===== src/rtl/acl_spi_responder_if.sv =====
// acl_spi_responder_if: four-wire SPI bus between the FPGA-side master and the accelerometer stand-in.
interface acl_spi_responder_if;
  logic SCLK;
  logic MOSI;
  logic MISO;
  logic CS;
  modport master (output SCLK, output MOSI, output CS, input MISO);
  modport slave (input SCLK, input MOSI, input CS, output MISO);
endinterface


===== src/rtl/acl_spi_responder.sv =====
// acl_spi_responder: SPI mode-0 accelerometer register emulator (0x0A write, 0x0B read, auto-increment).
// Define ACL_STATUS_REG_EN to add the STATUS register (0x0B, bit0 = data_ready).
module acl_spi_responder #(
  parameter logic [7:0] DEVID = 8'hAD,
  parameter int SYNC_STAGES = 2
) (
  input  logic                 Clock,
  input  logic                 Reset,
  acl_spi_responder_if.slave   spi,
  input  logic [11:0]          x_data,
  input  logic [11:0]          y_data,
  input  logic [11:0]          z_data,
  input  logic                 sample_valid,
  output logic [7:0]           power_ctl,
  output logic                 measure,
  output logic                 busy
);
  localparam int LAST = SYNC_STAGES - 1;
  typedef enum logic [2:0] {IDLE, INSTR, ADDR, DATA, IGNORE} state_t;
  state_t state, state_nx;
  logic [SYNC_STAGES-1:0] sclk_s, mosi_s, cs_s;
  logic armed;
  logic sclk_rise, sclk_fall, cs_fall, cs_rise, mosi_bit, in_frame, byte_done;
  logic [2:0] cnt;
  logic [6:0] sh;
  logic [7:0] rx_byte, addr, tx, reg_rd, status_reg;
  logic rd, load_pend;
  logic [11:0] snap_x, snap_y, snap_z;
  // CS synchroniser resets low so a CS held low across reset never looks like a fresh fall
  always_ff @(posedge Clock or negedge Reset)
    if (!Reset) begin
      sclk_s <= '0;
      mosi_s <= '0;
      cs_s <= '0;
      armed <= 1'b0;
    end else begin
      sclk_s <= {sclk_s[SYNC_STAGES-2:0], spi.SCLK};
      mosi_s <= {mosi_s[SYNC_STAGES-2:0], spi.MOSI};
      cs_s <= {cs_s[SYNC_STAGES-2:0], spi.CS};
      armed <= armed | cs_s[LAST];
    end
  assign sclk_rise = sclk_s[LAST-1] & ~sclk_s[LAST];
  assign sclk_fall = ~sclk_s[LAST-1] & sclk_s[LAST];
  assign cs_fall = cs_s[LAST] & ~cs_s[LAST-1];
  assign cs_rise = ~cs_s[LAST] & cs_s[LAST-1];
  assign mosi_bit = mosi_s[LAST-1];
  assign in_frame = state != IDLE;
  assign byte_done = sclk_rise & (cnt == 3'd7) & in_frame & ~cs_rise;
  assign rx_byte = {sh, mosi_bit};
  always_ff @(posedge Clock or negedge Reset)
    if (!Reset) state <= IDLE;
    else state <= state_nx;
  always_comb begin
    state_nx = cs_rise ? IDLE
      : (state == IDLE) ? (cs_fall ? INSTR : IDLE)
      : !byte_done ? state
      : (state == INSTR) ? ((rx_byte == 8'h0A || rx_byte == 8'h0B) ? ADDR : IGNORE)
      : (state == ADDR) ? DATA
      : state;
  end
  always_comb begin
    spi.MISO = ((state == ADDR || state == DATA) && rd && busy) ? tx[7] : 1'b0;
    busy = armed & ~cs_s[LAST];
    measure = power_ctl[1:0] == 2'b10;
  end
  always_ff @(posedge Clock or negedge Reset)
    if (!Reset) begin
      snap_x <= '0;
      snap_y <= '0;
      snap_z <= '0;
      cnt <= '0;
      sh <= '0;
      tx <= '0;
      addr <= '0;
      rd <= 1'b0;
      load_pend <= 1'b0;
      power_ctl <= '0;
    end else if (cs_fall) begin
      snap_x <= x_data;
      snap_y <= y_data;
      snap_z <= z_data;
      cnt <= '0;
      tx <= '0;
      load_pend <= 1'b0;
    end else begin
      if (sclk_rise && in_frame) begin
        cnt <= cnt + 3'd1;
        sh <= {sh[5:0], mosi_bit};
      end
      if (byte_done && state == INSTR) rd <= rx_byte[0];
      if (byte_done && state == ADDR) begin
        addr <= rx_byte;
        load_pend <= rd;
      end
      if (byte_done && state == DATA) begin
        addr <= addr + 8'd1;
        load_pend <= rd;
        if (!rd && addr == 8'h2D) power_ctl <= rx_byte;
      end
      // the fall after a completed byte loads the next register, all other falls shift
      if (sclk_fall && rd && state == DATA) begin
        tx <= load_pend ? reg_rd : {tx[6:0], 1'b0};
        load_pend <= 1'b0;
      end
    end
`ifdef ACL_STATUS_REG_EN
  logic data_ready;
  always_ff @(posedge Clock or negedge Reset)
    if (!Reset) data_ready <= 1'b0;
    else if (sample_valid) data_ready <= 1'b1;
    else if (byte_done && state == DATA && rd && addr == 8'h11) data_ready <= 1'b0;
  assign status_reg = {7'd0, data_ready};
`else
  logic unused_sample_valid;
  assign unused_sample_valid = sample_valid;
  assign status_reg = 8'h00;
`endif
  always_comb begin
    case (addr)
      8'h00: reg_rd = DEVID;
      8'h0B: reg_rd = status_reg;
      8'h0C: reg_rd = snap_x[7:0];
      8'h0D: reg_rd = {{4{snap_x[11]}}, snap_x[11:8]};
      8'h0E: reg_rd = snap_y[7:0];
      8'h0F: reg_rd = {{4{snap_y[11]}}, snap_y[11:8]};
      8'h10: reg_rd = snap_z[7:0];
      8'h11: reg_rd = {{4{snap_z[11]}}, snap_z[11:8]};
      8'h2D: reg_rd = power_ctl;
      default: reg_rd = 8'h00;
    endcase
  end
endmodule


===== src/flat_wrapper.sv =====
// flat-port wrapper written by rule: the top's interface ports become plain ports
module acl_spi_responder_flat 
#(
  parameter logic [7:0] DEVID = 8'hAD,
  parameter int SYNC_STAGES = 2
)
  (Clock, Reset, x_data, y_data, z_data, sample_valid, power_ctl, measure, busy, spi_SCLK, spi_MOSI, spi_CS, spi_MISO);
  acl_spi_responder_if spi_i ();
  input  logic Clock;
  input  logic Reset;
  input  logic [11:0] x_data;
  input  logic [11:0] y_data;
  input  logic [11:0] z_data;
  input  logic sample_valid;
  output logic [7:0] power_ctl;
  output logic measure;
  output logic busy;
  input wire logic [$bits(spi_i.SCLK)-1:0] spi_SCLK;
  input wire logic [$bits(spi_i.MOSI)-1:0] spi_MOSI;
  input wire logic [$bits(spi_i.CS)-1:0] spi_CS;
  output wire logic [$bits(spi_i.MISO)-1:0] spi_MISO;
  assign spi_i.SCLK = spi_SCLK;
  assign spi_i.MOSI = spi_MOSI;
  assign spi_i.CS = spi_CS;
  assign spi_MISO = spi_i.MISO;
  acl_spi_responder #(.DEVID(DEVID), .SYNC_STAGES(SYNC_STAGES)) u_core (.Clock(Clock), .Reset(Reset), .spi(spi_i), .x_data(x_data), .y_data(y_data), .z_data(z_data), .sample_valid(sample_valid), .power_ctl(power_ctl), .measure(measure), .busy(busy));
endmodule

===== config.mk =====
export PLATFORM = asap7
export DESIGN_NAME = acl_spi_responder_flat
export DESIGN_NICKNAME = d
export VERILOG_FILES = /design/src/rtl/acl_spi_responder_if.sv /design/src/rtl/acl_spi_responder.sv /design/src/flat_wrapper.sv
export SDC_FILE = /design/constraint.sdc
export NUM_CORES = 1
export LEC_CHECK = 0
export ABC_AREA = 1
export ABC_CLOCK_PERIOD_IN_PS = 236
export BUFFER_PORTS_ARGS = -buffer_cell BUFx2_ASAP7_75t_R
export CAP_MARGIN = 10
export CORE_ASPECT_RATIO = 1.4
export CORE_UTILIZATION = 61
export CORNER = BC
export CTS_BUF_LIST = BUFx2_ASAP7_75t_R BUFx4_ASAP7_75t_R BUFx8_ASAP7_75t_R
export CTS_CLUSTER_SIZE = 24
export DETAILED_ROUTE_END_ITERATION = 8
export GPL_TIMING_DRIVEN = 0
export PLACE_DENSITY_LB_ADDON = 0.3
export SETUP_SLACK_MARGIN = 20.0
export SKIP_CTS_REPAIR_TIMING = 1
export SYNTH_ARGS = -nofsm -noshare
export SYNTH_HDL_FRONTEND = slang
export SYNTH_SLANG_ARGS = --single-unit

===== constraint.sdc =====
# times in ps, capacitances in fF
create_clock -name Clock -period 236 [get_ports Clock]
set_input_delay 35.4 -clock Clock [delete_from_list [all_inputs] [get_ports Clock]]
set_output_delay 35.4 -clock Clock [all_outputs]
set_load 2 [all_outputs]

===== asap7_excerpts/config.mk =====
# Some lines of asap7/config.mk
# A value set with ?= is a default, which the design's own settings replace.
export DONT_USE_CELLS          = *x1p*_ASAP7* *xp*_ASAP7*
export DONT_USE_CELLS          += SDF* ICG*
export MIN_ROUTING_LAYER       ?= M2
export MIN_CLK_ROUTING_LAYER   ?= M4
export MAX_ROUTING_LAYER       ?= M7

===== asap7_excerpts/tech.lef =====
# Some lines of asap7/lef/asap7_tech_1x_201209.lef
LAYER M1
  TYPE ROUTING ;
  DIRECTION VERTICAL ;
  PITCH 0.036 ;
  WIDTH 0.018 ;
END M1
LAYER M2
  TYPE ROUTING ;
  DIRECTION HORIZONTAL ;
  WIDTH 0.018 ;
  PITCH 0.045 0.036 ;
END M2
LAYER M3
  TYPE ROUTING ;
  DIRECTION VERTICAL ;
  PITCH 0.036 ;
  WIDTH 0.018 ;
END M3
LAYER M4
  TYPE ROUTING ;
  DIRECTION HORIZONTAL ;
  PITCH 0.048 ;
  WIDTH 0.024 ;
END M4
LAYER M5
  TYPE ROUTING ;
  DIRECTION VERTICAL ;
  PITCH 0.048 ;
  WIDTH 0.024 ;
END M5
LAYER M6
  TYPE ROUTING ;
  DIRECTION HORIZONTAL ;
  PITCH 0.064 ;
  WIDTH 0.032 ;
END M6
LAYER M7
  TYPE ROUTING ;
  DIRECTION VERTICAL ;
  PITCH 0.064 ;
  WIDTH 0.032 ;
  TYPE ROUTING ;
  DIRECTION VERTICAL ;
END M7
# Some lines of asap7/lef/asap7sc7p5t_28_R_1x_220121a.lef
SITE asap7sc7p5t
  CLASS CORE ;
  SIZE 0.054 BY 0.270 ;
END asap7sc7p5t

===== asap7_excerpts/setRC.tcl =====
# Some lines of asap7/setRC.tcl
# kohm/um and fF/um, for estimates until the routed wires are extracted.
set_layer_rc -layer M2 -resistance 4.62311E-02 -capacitance 1.84542E-01
set_layer_rc -layer M3 -resistance 3.63251E-02 -capacitance 1.53955E-01
set_layer_rc -layer M4 -resistance 2.03083E-02 -capacitance 1.89434E-01
set_layer_rc -layer M5 -resistance 1.93005E-02 -capacitance 1.71593E-01
set_layer_rc -layer M6 -resistance 1.18619E-02 -capacitance 1.76146E-01
set_layer_rc -layer M7 -resistance 1.25311E-02 -capacitance 1.47030E-01
set_wire_rc -signal -resistance 3.23151E-02 -capacitance 1.73323E-01
set_wire_rc -clock -resistance 5.13971E-02 -capacitance 1.44549E-01

===== asap7_excerpts/cells.lib =====
/* Excerpt of the cell library that the flow read, with its values unchanged. It holds, for a
   selection of cell families, the type with the most instances after synthesis of run 1. Some cells
   of the worst setup path after layout of run 1 are included. Some of that path's arcs have their
   delay table, with only the index points near the path's slews and loads. Further tables are
   examples, with their first few index points only. All files have the units and conditions of the
   first. Everything else is left out. */
/* asap7/lib/NLDM/asap7sc7p5t_AO_RVT_FF_nldm_211120.lib.gz */
library (asap7sc7p5t_AO_RVT_FF_nldm_211120) {
  delay_model : table_lookup;
  capacitive_load_unit (1,ff);
  leakage_power_unit : "1pW";
  time_unit : "1ps";
  voltage_unit : "1V";
  input_threshold_pct_fall : 50;
  input_threshold_pct_rise : 50;
  nom_temperature : 0;
  nom_voltage : 0.77;
  output_threshold_pct_fall : 50;
  output_threshold_pct_rise : 50;
  slew_lower_threshold_pct_fall : 10;
  slew_lower_threshold_pct_rise : 10;
  slew_upper_threshold_pct_fall : 90;
  slew_upper_threshold_pct_rise : 90;
  operating_conditions (PVT_0P77V_0C) {
    process : 1;
    temperature : 0;
    voltage : 0.77;
  }
  cell (AO21x1_ASAP7_75t_R) {
    area : 0.08748;
    leakage_power () {
      value : 82.0151;
    }
    pin (Y) {
      direction : output;
      function : "(A1 * A2) + (B)";
      max_capacitance : 46.08;
    }
    pin (A1) {
      direction : input;
      capacitance : 0.620008;
      rise_capacitance : 0.620008;
      fall_capacitance : 0.611597;
    }
    pin (A2) {
      direction : input;
      capacitance : 0.634173;
      rise_capacitance : 0.634173;
      fall_capacitance : 0.634001;
    }
    pin (B) {
      direction : input;
      capacitance : 0.634463;
      rise_capacitance : 0.626818;
      fall_capacitance : 0.634463;
    }
  }
}
/* asap7/lib/NLDM/asap7sc7p5t_INVBUF_RVT_FF_nldm_220122.lib.gz */
library (asap7sc7p5t_INVBUF_RVT_FF_nldm_211120) {
  lu_table_template (delay_template_7x7_x1) {
    variable_1 : input_net_transition;
    variable_2 : total_output_net_capacitance;
  }
  cell (BUFx3_ASAP7_75t_R) {
    area : 0.08748;
    pin (Y) {
      direction : output;
      function : "A";
      max_capacitance : 92.16;
      timing () {
        related_pin : "A";
        timing_sense : positive_unate;
        timing_type : combinational;
        cell_rise (delay_template_7x7_x1) {
          index_1 ("10, 20, 40");
          index_2 ("1.44, 2.88, 5.76");
          values ( \
            "13.1278, 14.7776, 17.6644", \
            "15.8255, 17.495, 20.3944", \
            "19.397, 21.1285, 24.0605" \
          );
        }
        cell_fall (delay_template_7x7_x1) {
          index_1 ("20, 40");
          index_2 ("1.44, 2.88");
          values ( \
            "16.8735, 18.4813", \
            "21.4569, 23.1935" \
          );
        }
      }
    }
    pin (A) {
      direction : input;
      capacitance : 0.693513;
      rise_capacitance : 0.693366;
      fall_capacitance : 0.693513;
    }
  }
  cell (INVx1_ASAP7_75t_R) {
    area : 0.04374;
    leakage_power () {
      value : 32.6162;
    }
    pin (Y) {
      direction : output;
      function : "!A";
      max_capacitance : 46.08;
    }
    pin (A) {
      direction : input;
      capacitance : 0.683716;
      rise_capacitance : 0.683678;
      fall_capacitance : 0.683716;
    }
  }
  cell (INVx2_ASAP7_75t_R) {
    area : 0.05832;
    pin (Y) {
      direction : output;
      function : "!A";
      max_capacitance : 92.16;
      timing () {
        related_pin : "A";
        timing_sense : negative_unate;
        timing_type : combinational;
        cell_rise (delay_template_7x7_x1) {
          index_1 ("5, 10");
          index_2 ("1.44, 2.88");
          values ( \
            "4.89116, 6.83512", \
            "6.27745, 8.52927" \
          );
        }
      }
    }
    pin (A) {
      direction : input;
      capacitance : 1.32045;
      rise_capacitance : 1.31949;
      fall_capacitance : 1.32045;
    }
  }
}
/* asap7/lib/NLDM/asap7sc7p5t_SIMPLE_RVT_FF_nldm_211120.lib.gz */
library (asap7sc7p5t_SIMPLE_RVT_FF_nldm_250407) {
  lu_table_template (delay_template_7x7) {
    variable_1 : input_net_transition;
    variable_2 : total_output_net_capacitance;
  }
  power_lut_template (power_template_7x7) {
    variable_1 : input_transition_time;
    variable_2 : total_output_net_capacitance;
  }
  cell (AND2x4_ASAP7_75t_R) {
    area : 0.1458;
    pin (Y) {
      direction : output;
      function : "(A * B)";
      max_capacitance : 184.32;
      timing () {
        related_pin : "A";
        timing_sense : positive_unate;
        timing_type : combinational;
        cell_rise (delay_template_7x7) {
          index_1 ("5, 10, 20");
          index_2 ("2.88, 5.76, 11.52");
          values ( \
            "14.1591, 16.6576, 20.9702", \
            "15.1338, 17.6328, 21.9474", \
            "16.8354, 19.3491, 23.6948" \
          );
        }
      }
    }
    pin (A) {
      direction : input;
      capacitance : 1.12829;
      rise_capacitance : 1.12829;
      fall_capacitance : 1.10568;
    }
    pin (B) {
      direction : input;
      capacitance : 1.0873;
      rise_capacitance : 1.08537;
      fall_capacitance : 1.0873;
    }
  }
  cell (AND4x1_ASAP7_75t_R) {
    area : 0.10206;
    pin (Y) {
      direction : output;
      function : "(A * B * C * D)";
      max_capacitance : 46.08;
      timing () {
        related_pin : "A";
        timing_sense : positive_unate;
        timing_type : combinational;
        cell_rise (delay_template_7x7) {
          index_1 ("5, 10");
          index_2 ("0.72, 1.44");
          values ( \
            "19.0343, 21.9196", \
            "20.1919, 23.0759" \
          );
        }
      }
    }
    pin (A) {
      direction : input;
      capacitance : 0.65759;
      rise_capacitance : 0.656388;
      fall_capacitance : 0.65759;
    }
    pin (B) {
      direction : input;
      capacitance : 0.613859;
      rise_capacitance : 0.613859;
      fall_capacitance : 0.603316;
    }
    pin (C) {
      direction : input;
      capacitance : 0.612111;
      rise_capacitance : 0.612111;
      fall_capacitance : 0.600632;
    }
    pin (D) {
      direction : input;
      capacitance : 0.630056;
      rise_capacitance : 0.630056;
      fall_capacitance : 0.617848;
    }
  }
  cell (NAND2x1_ASAP7_75t_R) {
    area : 0.08748;
    cell_leakage_power : 73.0228;
    leakage_power () {
      value : 73.0228;
    }
    pin (Y) {
      direction : output;
      function : "(!A) + (!B)";
      max_capacitance : 46.08;
    }
    pin (A) {
      direction : input;
      capacitance : 1.07898;
      rise_capacitance : 1.07898;
      fall_capacitance : 1.04531;
    }
    pin (B) {
      direction : input;
      capacitance : 1.08055;
      rise_capacitance : 1.07894;
      fall_capacitance : 1.08055;
    }
  }
  cell (NOR2x1_ASAP7_75t_R) {
    area : 0.08748;
    cell_leakage_power : 45.8729;
    leakage_power () {
      value : 45.8729;
    }
    pin (Y) {
      direction : output;
      function : "(!A * !B)";
      max_capacitance : 46.08;
      internal_power () {
        related_pin : "B";
        rise_power (power_template_7x7) {
          index_1 ("5, 10, 20");
          index_2 ("0.72, 1.44, 2.88");
          values ( \
            "0.582777, 0.596245, 0.607077", \
            "0.567803, 0.578972, 0.593691", \
            "0.565157, 0.570824, 0.580211" \
          );
        }
      }
    }
    pin (A) {
      direction : input;
      capacitance : 1.08944;
      rise_capacitance : 1.05275;
      fall_capacitance : 1.08944;
    }
    pin (B) {
      direction : input;
      capacitance : 1.10419;
      rise_capacitance : 1.10419;
      fall_capacitance : 1.10223;
    }
  }
}
/* asap7/lib/NLDM/asap7sc7p5t_SEQ_RVT_FF_nldm_220123.lib */
library (asap7sc7p5t_SEQ_RVT_FF_nldm_220123) {
  lu_table_template (delay_template_7x7) {
    variable_1 : input_net_transition;
    variable_2 : total_output_net_capacitance;
  }
  power_lut_template (passive_power_template_7x1) {
    variable_1 : input_transition_time;
  }
  cell (DFFASRHQNx1_ASAP7_75t_R) {
    area : 0.37908;
    leakage_power () {
      value : 190.671;
    }
    pin (QN) {
      direction : output;
      function : "IQN";
      max_capacitance : 46.08;
      timing () {
        related_pin : "CLK";
        timing_sense : non_unate;
        timing_type : rising_edge;
        cell_fall (delay_template_7x7) {
          index_1 ("10, 20, 40, 80");
          index_2 ("2.88, 5.76");
          values ( \
            "48.2945, 57.9249", \
            "51.0991, 60.73", \
            "55.2367, 64.8754", \
            "60.7485, 70.3828" \
          );
        }
      }
    }
    pin (CLK) {
      direction : input;
      capacitance : 0.503152;
      rise_capacitance : 0.503152;
      fall_capacitance : 0.502958;
      internal_power () {
        when : "(!D * !RESETN * !SETN * !QN)";
        rise_power (passive_power_template_7x1) {
          index_1 ("5, 10");
          values ( \
            "0.3345, 0.32966" \
          );
        }
      }
    }
    pin (D) {
      direction : input;
      capacitance : 0.623429;
      rise_capacitance : 0.623429;
      fall_capacitance : 0.620511;
    }
    pin (RESETN) {
      direction : input;
      capacitance : 0.802909;
      rise_capacitance : 0.802909;
      fall_capacitance : 0.800303;
    }
    pin (SETN) {
      direction : input;
      capacitance : 1.16446;
      rise_capacitance : 1.16211;
      fall_capacitance : 1.16446;
    }
    ff (IQN,IQNN) {
      clear : "!SETN";
      clocked_on : "CLK";
      next_state : "!D";
      preset : "!RESETN";
    }
  }
}

The excerpt's cells in the synthesized netlist of run 1

Instances and area:

| library cell     | count | area of all instances (um^2) |
|---|---|---|
| NOR2x1           | 88    | 7.698 |
| DFFASRHQNx1      | 81    | 30.705 |
| INVx1            | 67    | 2.931 |
| NAND2x1          | 62    | 5.424 |
| AO21x1           | 60    | 5.249 |
| INVx2            | 4     | 0.233 |
| AND4x1           | 3     | 0.306 |
| BUFx3            | 1     | 0.087 |
| other types (25) | 135   | 16.213 |
| total            | 501   | 68.847 |

Cell delays on the worst setup path of the routed design of run 1

With extracted wires. A load is pins plus wire; the timer also models wire resistance, so a delay can differ from the table's value at that load.

Path kind: register -> output
Clock arrival at the launching flip-flop: 49.0 ps

Arcs:

| library cell | arc       | edge in and out | wire delay to the input (ps) | slew at the input (ps) | load (fF) | arc delay (ps) | arrival at the output (ps) |
|---|---|---|---|---|---|---|---|
| DFFASRHQNx1  | CLK -> QN | rise -> fall    | 0.0                          | 21.6                   | 3.31      | 52.8           | 101.8 |
| BUFx3        | A -> Y    | fall -> fall    | 0.2                          | 29.6                   | 2.36      | 20.0           | 122.0 |
| INVx2        | A -> Y    | fall -> rise    | 0.3                          | 8.2                    | 1.92      | 6.5            | 128.7 |
| AND2x4       | A -> Y    | rise -> rise    | 0.1                          | 8.1                    | 1.54      | 13.6           | 142.4 |
| AND4x1       | A -> Y    | rise -> rise    | 0.1                          | 6.2                    | 0.86      | 19.9           | 162.4 |
| BUFx3        | A -> Y    | rise -> rise    | 0.1                          | 11.1                   | 2.24      | 14.3           | 176.7 |

Data arrival time: 176.9 ps
Required time: 200.6 ps
Slack: 23.7 ps

==> results.md, run 1 <==
* Status: finished clean
* Worst Clk Skew at 4.20 ps
* Fraction of registers with async set/reset at 100%
* F_max at about 4.7 GHz
* Total track usage at between 10% and 20%
* Worst skew pair latency at ~50 ps
* Min Tclk post-route at roughly 210 ps
* Area delta synth->final at 25.3%
* Largest net degree at the start of global routing at 82
* Fill count at ~560
* Final setup vio count at 0
* Combinational Power Share at around a third
* Core Box Area at between 100 and 150 sq um
* ANT nets after route at 0
* M3 WL at roughly 800 um
* CTS tree: done
* Antenna cell count at 0
* Final-report max-slew violation count at 0
* Worst r2r path cells at 9
* Setup crit end kind: output pin
* Arrival time worst endpoint at between 150 and 200 ps
* Avg Cell Area, Syn at 0.137 sq um
* Initial Util at a little over 60%
* Via count at roughly 5,000
* Worst R2R Start: u_core.addr[1]$_DFFE_PN0P_
* Hold endpoint: u_core.snap_z[7]$_DFFE_PN0P_
* Commonest non-fill, non-tap cell in the layout: BUFx2
* M4 wire len at about 110 um
* Max Root-Sink Buffers at 2
* Die Span Y at 14.6 um
* Hold slack at between 1 and 1.5 ps
* First-pass GRT wire length at about 2100 um
* Max-slew headroom at 81.3%
* DP Worst Slack at 12.5 ps
* Post-layout util at 78.0%
* Worst hold start: z_data[7]
* Clock-pin slew on the worst setup and hold paths at approximately 22 ps
* Drt first-iter violations at 53
* TritonRoute pass-1 iters at 4
* Synth Instances at 501
* LEAKAGE at between 40 and 50 nW
* Internal at about 790 uW
* # DRC at 0
* Worst endpoint required time at between 200 and 250 ps
* Worst slew pin tran at between 50 and 60 ps
* R2r setup slk at roughly 24 ps
* Reg-to-reg endpoint: u_core.power_ctl[7]$_DFFE_PN0P_
* Commonest non-fill, non-tap cells in the layout: BUFx2 (109), NOR2x1 (85), DFFASRHQNx1 (81), TIEHIx1 (81), INVx1 (66)
* RePlAce Congestion at 0.581
* Top Ports at 53
* Final Hold Viols at 0
* Drt wl/cell at 1.77 um
* CP Max Fanout at 2
* Clock share of power at between 20% and 30%
* CTS HTree Levels at 3
* Predominant post-synthesis flop cell: DFFASRHQNx1
* Net Sw Power at 459 uW
* FF+latch count, synth at 81
* Setup tns final at 0 ps
* Final setup margin at about 24 ps
* Routed Wire Length at 1420 um
* M2 WL at about 450 um
* HP Class: primary input to flop
* Area of the mapped netlist at 68.8 sq um
* Vias in the first global route at between 4,000 and 5,000
* TritonCTS Buffers at 9
* PwrDens at around 14,000 nW/um^2
* RSZ-0062 raised after global routing: yes
* Period utilisation layout at between 80% and 90%
* Net Sw Frac at a little under two fifths
* Row Count at 46
* Final cell count without fillers at 804
* Post-layout nets at ~750
* Dpl cells at about 720
* Max-Cap Viols at 0
* Reg power frac at 42.7%
* Root buf cell: BUFx4
* IO buf count at 51
* Grt total ovfl at 0
* Netlist cell types at 33
* DR vias/cell at between 6 and 7
* # clock sinks at 81
* Die area at roughly 160 sq um
* Die width at approximately 11 um
* Final HPWL DP at approximately 1000 um
* Hold Crit Depth at 2
* Share of cells above drive strength 1 at 27.8%
* Peak VDD IR at between 0.004 and 0.005 V
* YS warnings at 1
* Sequential area share after synthesis at 44.6%
* Startpoint Class: flop
* Kind of critical path: flop to output pin
[worst max-delay path, cell delays in order, from the launching register on]
cell and delay [ps]:
DFFASRHQNx1 53, BUFx3 20, INVx2 6, AND2x4 14, AND4x1 20, BUFx3 14
[flip-flops by register name, indices dropped and copies added, names as in the netlist]
signal and cells:
u_core.armed 1, u_core.cnt 3, u_core.snap_x 12, u_core.power_ctl 8
u_core.sh 7, u_core.snap_y 12, u_core.cs_s 2, u_core.addr 8
u_core.tx 8, u_core.load_pend 1, u_core.sclk_s 2, u_core.rd 1
u_core.mosi_s 1, u_core.snap_z 12, u_core.state 3
[cells in the mapped netlist (2+ instances only)]
cell type | n | share of area, %
INVx1 | 67 | 4.3
AOI22x1 | 8 | 1.7
AND4x1 | 3 | 0.44
AND2x2 | 12 | 1.5
AOI211x1 | 2 | 0.51
INVx2 | 4 | 0.34
NAND3x1 | 7 | 1.6
NOR3x1 | 4 | 0.93
AO21x1 | 60 | 7.6
NOR2x2 | 6 | 1.3
BUFx2 | 14 | 1.5
NOR2x1 | 88 | 11
OAI21x1 | 25 | 4.2
BUFx4f | 2 | 0.34
XOR2x2 | 5 | 1.2
NAND2x1 | 62 | 7.9
NAND2x2 | 7 | 1.5
INVx3 | 2 | 0.21
OA21x2 | 3 | 0.44
AOI21x1 | 22 | 3.7
DFFASRHQNx1 | 81 | 45
AND3x1 | 6 | 0.76
[kinds of logic (layout without fill, tap and decap cells)]
kind of cell	after synthesis	count (layout)	synth area share, %
xor gates and xnor gates	5	5	1.16
other	1	81	0.0635
DFF	81	81	44.6
AOI/OAI and AO/OA	122	122	18.6
buffers and inverters	93	224	7.48
and+or+nand+nor	199	199	28.1
[metrics by stage]
stage                     power [mW]  area, sq um
after global routing            1.28         86.3
after CTS                       1.19         80.3
after floorplan                0.824         72.3
final                           1.25         86.3
after global placement         0.878         78.7
after detailed placement       0.885         78.7
[worst max path at each step]
stage | from | endpoint
floorplan | u_core.addr[4]$_DFFE_PN0P_ | u_core.power_ctl[7]$_DFFE_PN0P_
global placement | u_core.addr[7]$_DFFE_PN0P_ | u_core.power_ctl[7]$_DFFE_PN0P_
detailed placement | u_core.addr[7]$_DFFE_PN0P_ | u_core.power_ctl[7]$_DFFE_PN0P_
CTS | u_core.addr[7]$_DFFE_PN0P_ | u_core.power_ctl[7]$_DFFE_PN0P_
global route | u_core.cs_s[1]$_DFF_PN0_ | u_core.power_ctl[7]$_DFFE_PN0P_
finish | u_core.state[1]$_DFFE_PN0P_ | spi_MISO
[layout make-up]
class,instances,area (sq um),area share (%)
repair buffers,115,9.35,10.8
well taps,92,2.68,3.11
multi-input cells,326,33.3,38.5
clock inverters,4,0.335,0.389
clock buffers,12,1.24,1.44
tie cells,81,3.54,4.11
plain buffers,19,1.75,2.03
flip-flops and latches,81,30.7,35.6
inverters,74,3.41,3.95
[power by group through the flow]
stage | Clock (mW) | Combinational [mW] | Sequential (mW)
2_1_floorplan | 0 | 0.286 | 0.538
3_3_place_gp | 0 | 0.332 | 0.546
3_5_place_dp | 0 | 0.337 | 0.548
4_1_cts | 0.316 | 0.339 | 0.537
5_1_grt | 0.328 | 0.417 | 0.537
6_report | 0.317 | 0.399 | 0.533
[layer usage]
| metal | up-vias | part of all wire (%) | GRT usage [%] |
|---|---|---|---|
| M7 | - | 0 | 0 |
| M6 | 0 | 0 | 0 |
| M4 | 60 | 7.5 | 1.79 |
| M2 | 2700 | 32 | 21.3 |
| M5 | 0 | 4.2 | 3.53 |
| M3 | 280 | 56 | 23.7 |
| M1 | 1905 | - | - |
No activity file was read; power rests on OpenSTA's default activity.
==> run 2: changes to the inputs <==
==> constraint.sdc (replaced) <==
# times in ps, capacitances in fF
create_clock -name Clock -period 236 [get_ports Clock]
set_input_delay 23.6 -clock Clock [delete_from_list [all_inputs] [get_ports Clock]]
set_output_delay 23.6 -clock Clock [all_outputs]
set_load 2 [all_outputs]
==> run 2 against run 1 <==
Cell count is 4.6% higher. Core utilization up 2.3 points. Die area unchanged. First-iteration DRC count rose by 60%. Largest cell class unchanged.
==> results.md, run 2 (synthesis gave the netlist of run 1 again) <==
* Root buf cell: BUFx4 (unchanged)
* Post-layout util at 80.3% (was 78.0%)
* Total track usage at 10.4% (unchanged)
* Top Layer Used: M5 (unchanged)
* Min Tclk post-route at 212 ps (about the same)
* Drt first-iter violations at 85 (was 53)
* Max-slew headroom at 77.5% (was 81.3%)
* Max-Cap Viols at 0 (unchanged)
* # DRC at 0 (unchanged)
* Area delta synth->final at 29.1% (was 25.3%)
* Clock-pin slew on the worst setup and hold paths at 21 ps (was 22 ps)
* ANT nets after route at 0 (unchanged)
* RSZ-0062 raised after global routing: yes (unchanged)
* F_max at 4.71 GHz (about the same)
* Routed Wire Length at 1520 um (was 1420 um)
* Final-report max-slew violation count at 0 (unchanged)
* CP Max Fanout at 8 (was 2)
* CTS tree: done (unchanged)
* Core Box Area at 111 sq um (unchanged)
* Post-route cell area at 88.9 sq um (was 86.3 sq um)
* Setup crit end kind: flop (was output pin)
* Drt wl/cell at 1.81 um (was 1.77 um)
* Start point of the critical path: u_core.state[1]$_DFFE_PN0P_ (unchanged)
* Die area at 160 sq um (unchanged)
* LEAKAGE at 45.3 nW (was 43.9 nW)
* CTS HTree Levels at 3 (unchanged)
* Fill count at 515 (was 558)
* First-pass GRT wire length at 2110 um (unchanged)
* DR vias/cell at 6.19 (was 6.15)
* RePlAce Congestion at 0.581 (unchanged)
* Initial Util at 62.2% (unchanged)
* TritonRoute pass-1 iters at 4 (unchanged)
* PwrDens at 14,100 nW/um^2 (was 14,500 nW/um^2)
* Peak VDD IR at 0.00470 V (was 0.00490 V)
* Startpoint Class: flop (unchanged)
* Worst Clk Skew at 3.99 ps (was 4.20 ps)
* Period utilisation layout at 89.9% (was 90.0%)
* M3 WL at 867 um (was 801 um)
* M4 wire len at 111 um (was 106 um)
* Worst slew pin tran at 72.0 ps (was 59.7 ps)
* Status: finished clean (unchanged)
* Worst skew pair latency at 49 ps (about the same)
* Largest regs: u_core.snap_x x12, u_core.snap_y x12, u_core.snap_z x12 (unchanged)
* R2r setup slk at 24 ps (about the same)
* Max Root-Sink Buffers at 2 (unchanged)
* Antenna cell count at 0 (unchanged)
* Grt total ovfl at 0 (unchanged)
* Final Hold Viols at 0 (unchanged)
* Setup tns final at 0 ps (unchanged)
* Worst endpoint required time at 270 ps (was 201 ps)
* Final setup vio count at 0 (unchanged)
* HP Class: primary input to flop (unchanged)
* Die width at 11.0 um (unchanged)
* Final HPWL DP at 1040 um (unchanged)
* Hold slack at 1.32 ps (was 1.04 ps)
* Arrival time worst endpoint at 246 ps (was 177 ps)
* Area of placed instances at 78.7 sq um (unchanged)
* Commonest non-fill, non-tap cells in the layout: BUFx2 (149), NOR2x1 (85), DFFASRHQNx1 (81), TIEHIx1 (81), INVx1 (67) (was BUFx2 (109), NOR2x1 (85), DFFASRHQNx1 (81), TIEHIx1 (81), INVx1 (66))
* Top Ports at 53 (unchanged)
* Row Count at 46 (unchanged)
* Largest net degree at the start of global routing at 82 (unchanged)
* Share of cells above drive strength 1 at 31.2% (was 27.8%)
* Kind of critical path: flop to flop (was flop to output pin)
* # clock sinks at 81 (unchanged)
* Via count at 5,205 (was 4,945)
* Vias in the first global route at 4,424 (unchanged)
* Worst R2R Start: u_core.state[1]$_DFFE_PN0P_ (was u_core.addr[1]$_DFFE_PN0P_)
* Commonest non-fill, non-tap cell in the layout: BUFx2 (unchanged)
* Worst hold start: x_data[6] (was z_data[7])
* TritonCTS Buffers at 9 (unchanged)
* Post-layout nets at 786 (was 749)
* Die Span Y at 14.6 um (unchanged)
* M2 WL at 465 um (was 453 um)
* IO buf count at 51 (unchanged)
==> run 2: cell types whose count changed in the layout (fill, tap and decap cells not counted), sizes merged <==
cell	previous run	this run
BUF	146	183
==> run 2: worst max-delay path, cell delays in order (launching register included) <==
cell and delay, ps:
DFFASRHQNx1 53, BUFx3 20, INVx1 8, AND3x2 26, NAND2x1 12, AO21x1 17
BUFx2 24, AOI21x1 16, OAI21x1 11, NAND2x1 9
==> run 2: cell type report <==
type	count	area, sq um	area share (%)
clock buffers	12	1.24	1.39
flip-flops and latches	81	30.7	34.6
clock inverters	4	0.335	0.377
well taps	92	2.68	3.02
repair buffers	152	12.0	13.5
multi-input cells	326	33.2	37.4
inverters	74	3.40	3.82
tie cells	81	3.54	3.99
plain buffers	19	1.75	1.97
==> run 2: per-stage QoR <==
stage	worst slack, ps	cells	power (mW)
final	23.9	841	1.25
after global routing	17.8	841	1.29
after CTS	9.81	740	1.19
after detailed placement	12.5	724	0.885
after global placement	16.7	724	0.878
after floorplan	33.0	581	0.824
==> run 2: worst paths after layout <==
path	endpoint	cells after the start
worst max-delay path	u_core.tx[3]$_DFFE_PN0P_	9
worst min-delay path	u_core.snap_x[6]$_DFFE_PN0P_	3
worst max register to register	u_core.tx[3]$_DFFE_PN0P_	9
worst min register to register	u_core.sclk_s[1]$_DFF_PN0_	1
max in group asynchronous	u_core.addr[5]$_DFFE_PN0P_	5
min in group asynchronous	u_core.snap_x[8]$_DFFE_PN0P_	4
==> run 2: power by group <==
part	internal, mW	switching (mW)	total [mW]
sequential	0.462	0.0713	0.534
combinational	0.197	0.205	0.402
clock	0.131	0.185	0.316
total	0.790	0.461	1.25
==> run 2: metal layers <==
metal,track usage [%],up-vias
M4,1.79,73
M6,0,0
M3,23.7,330
M5,3.53,0
M1,-,1979
M7,0,-
M2,21.3,2823
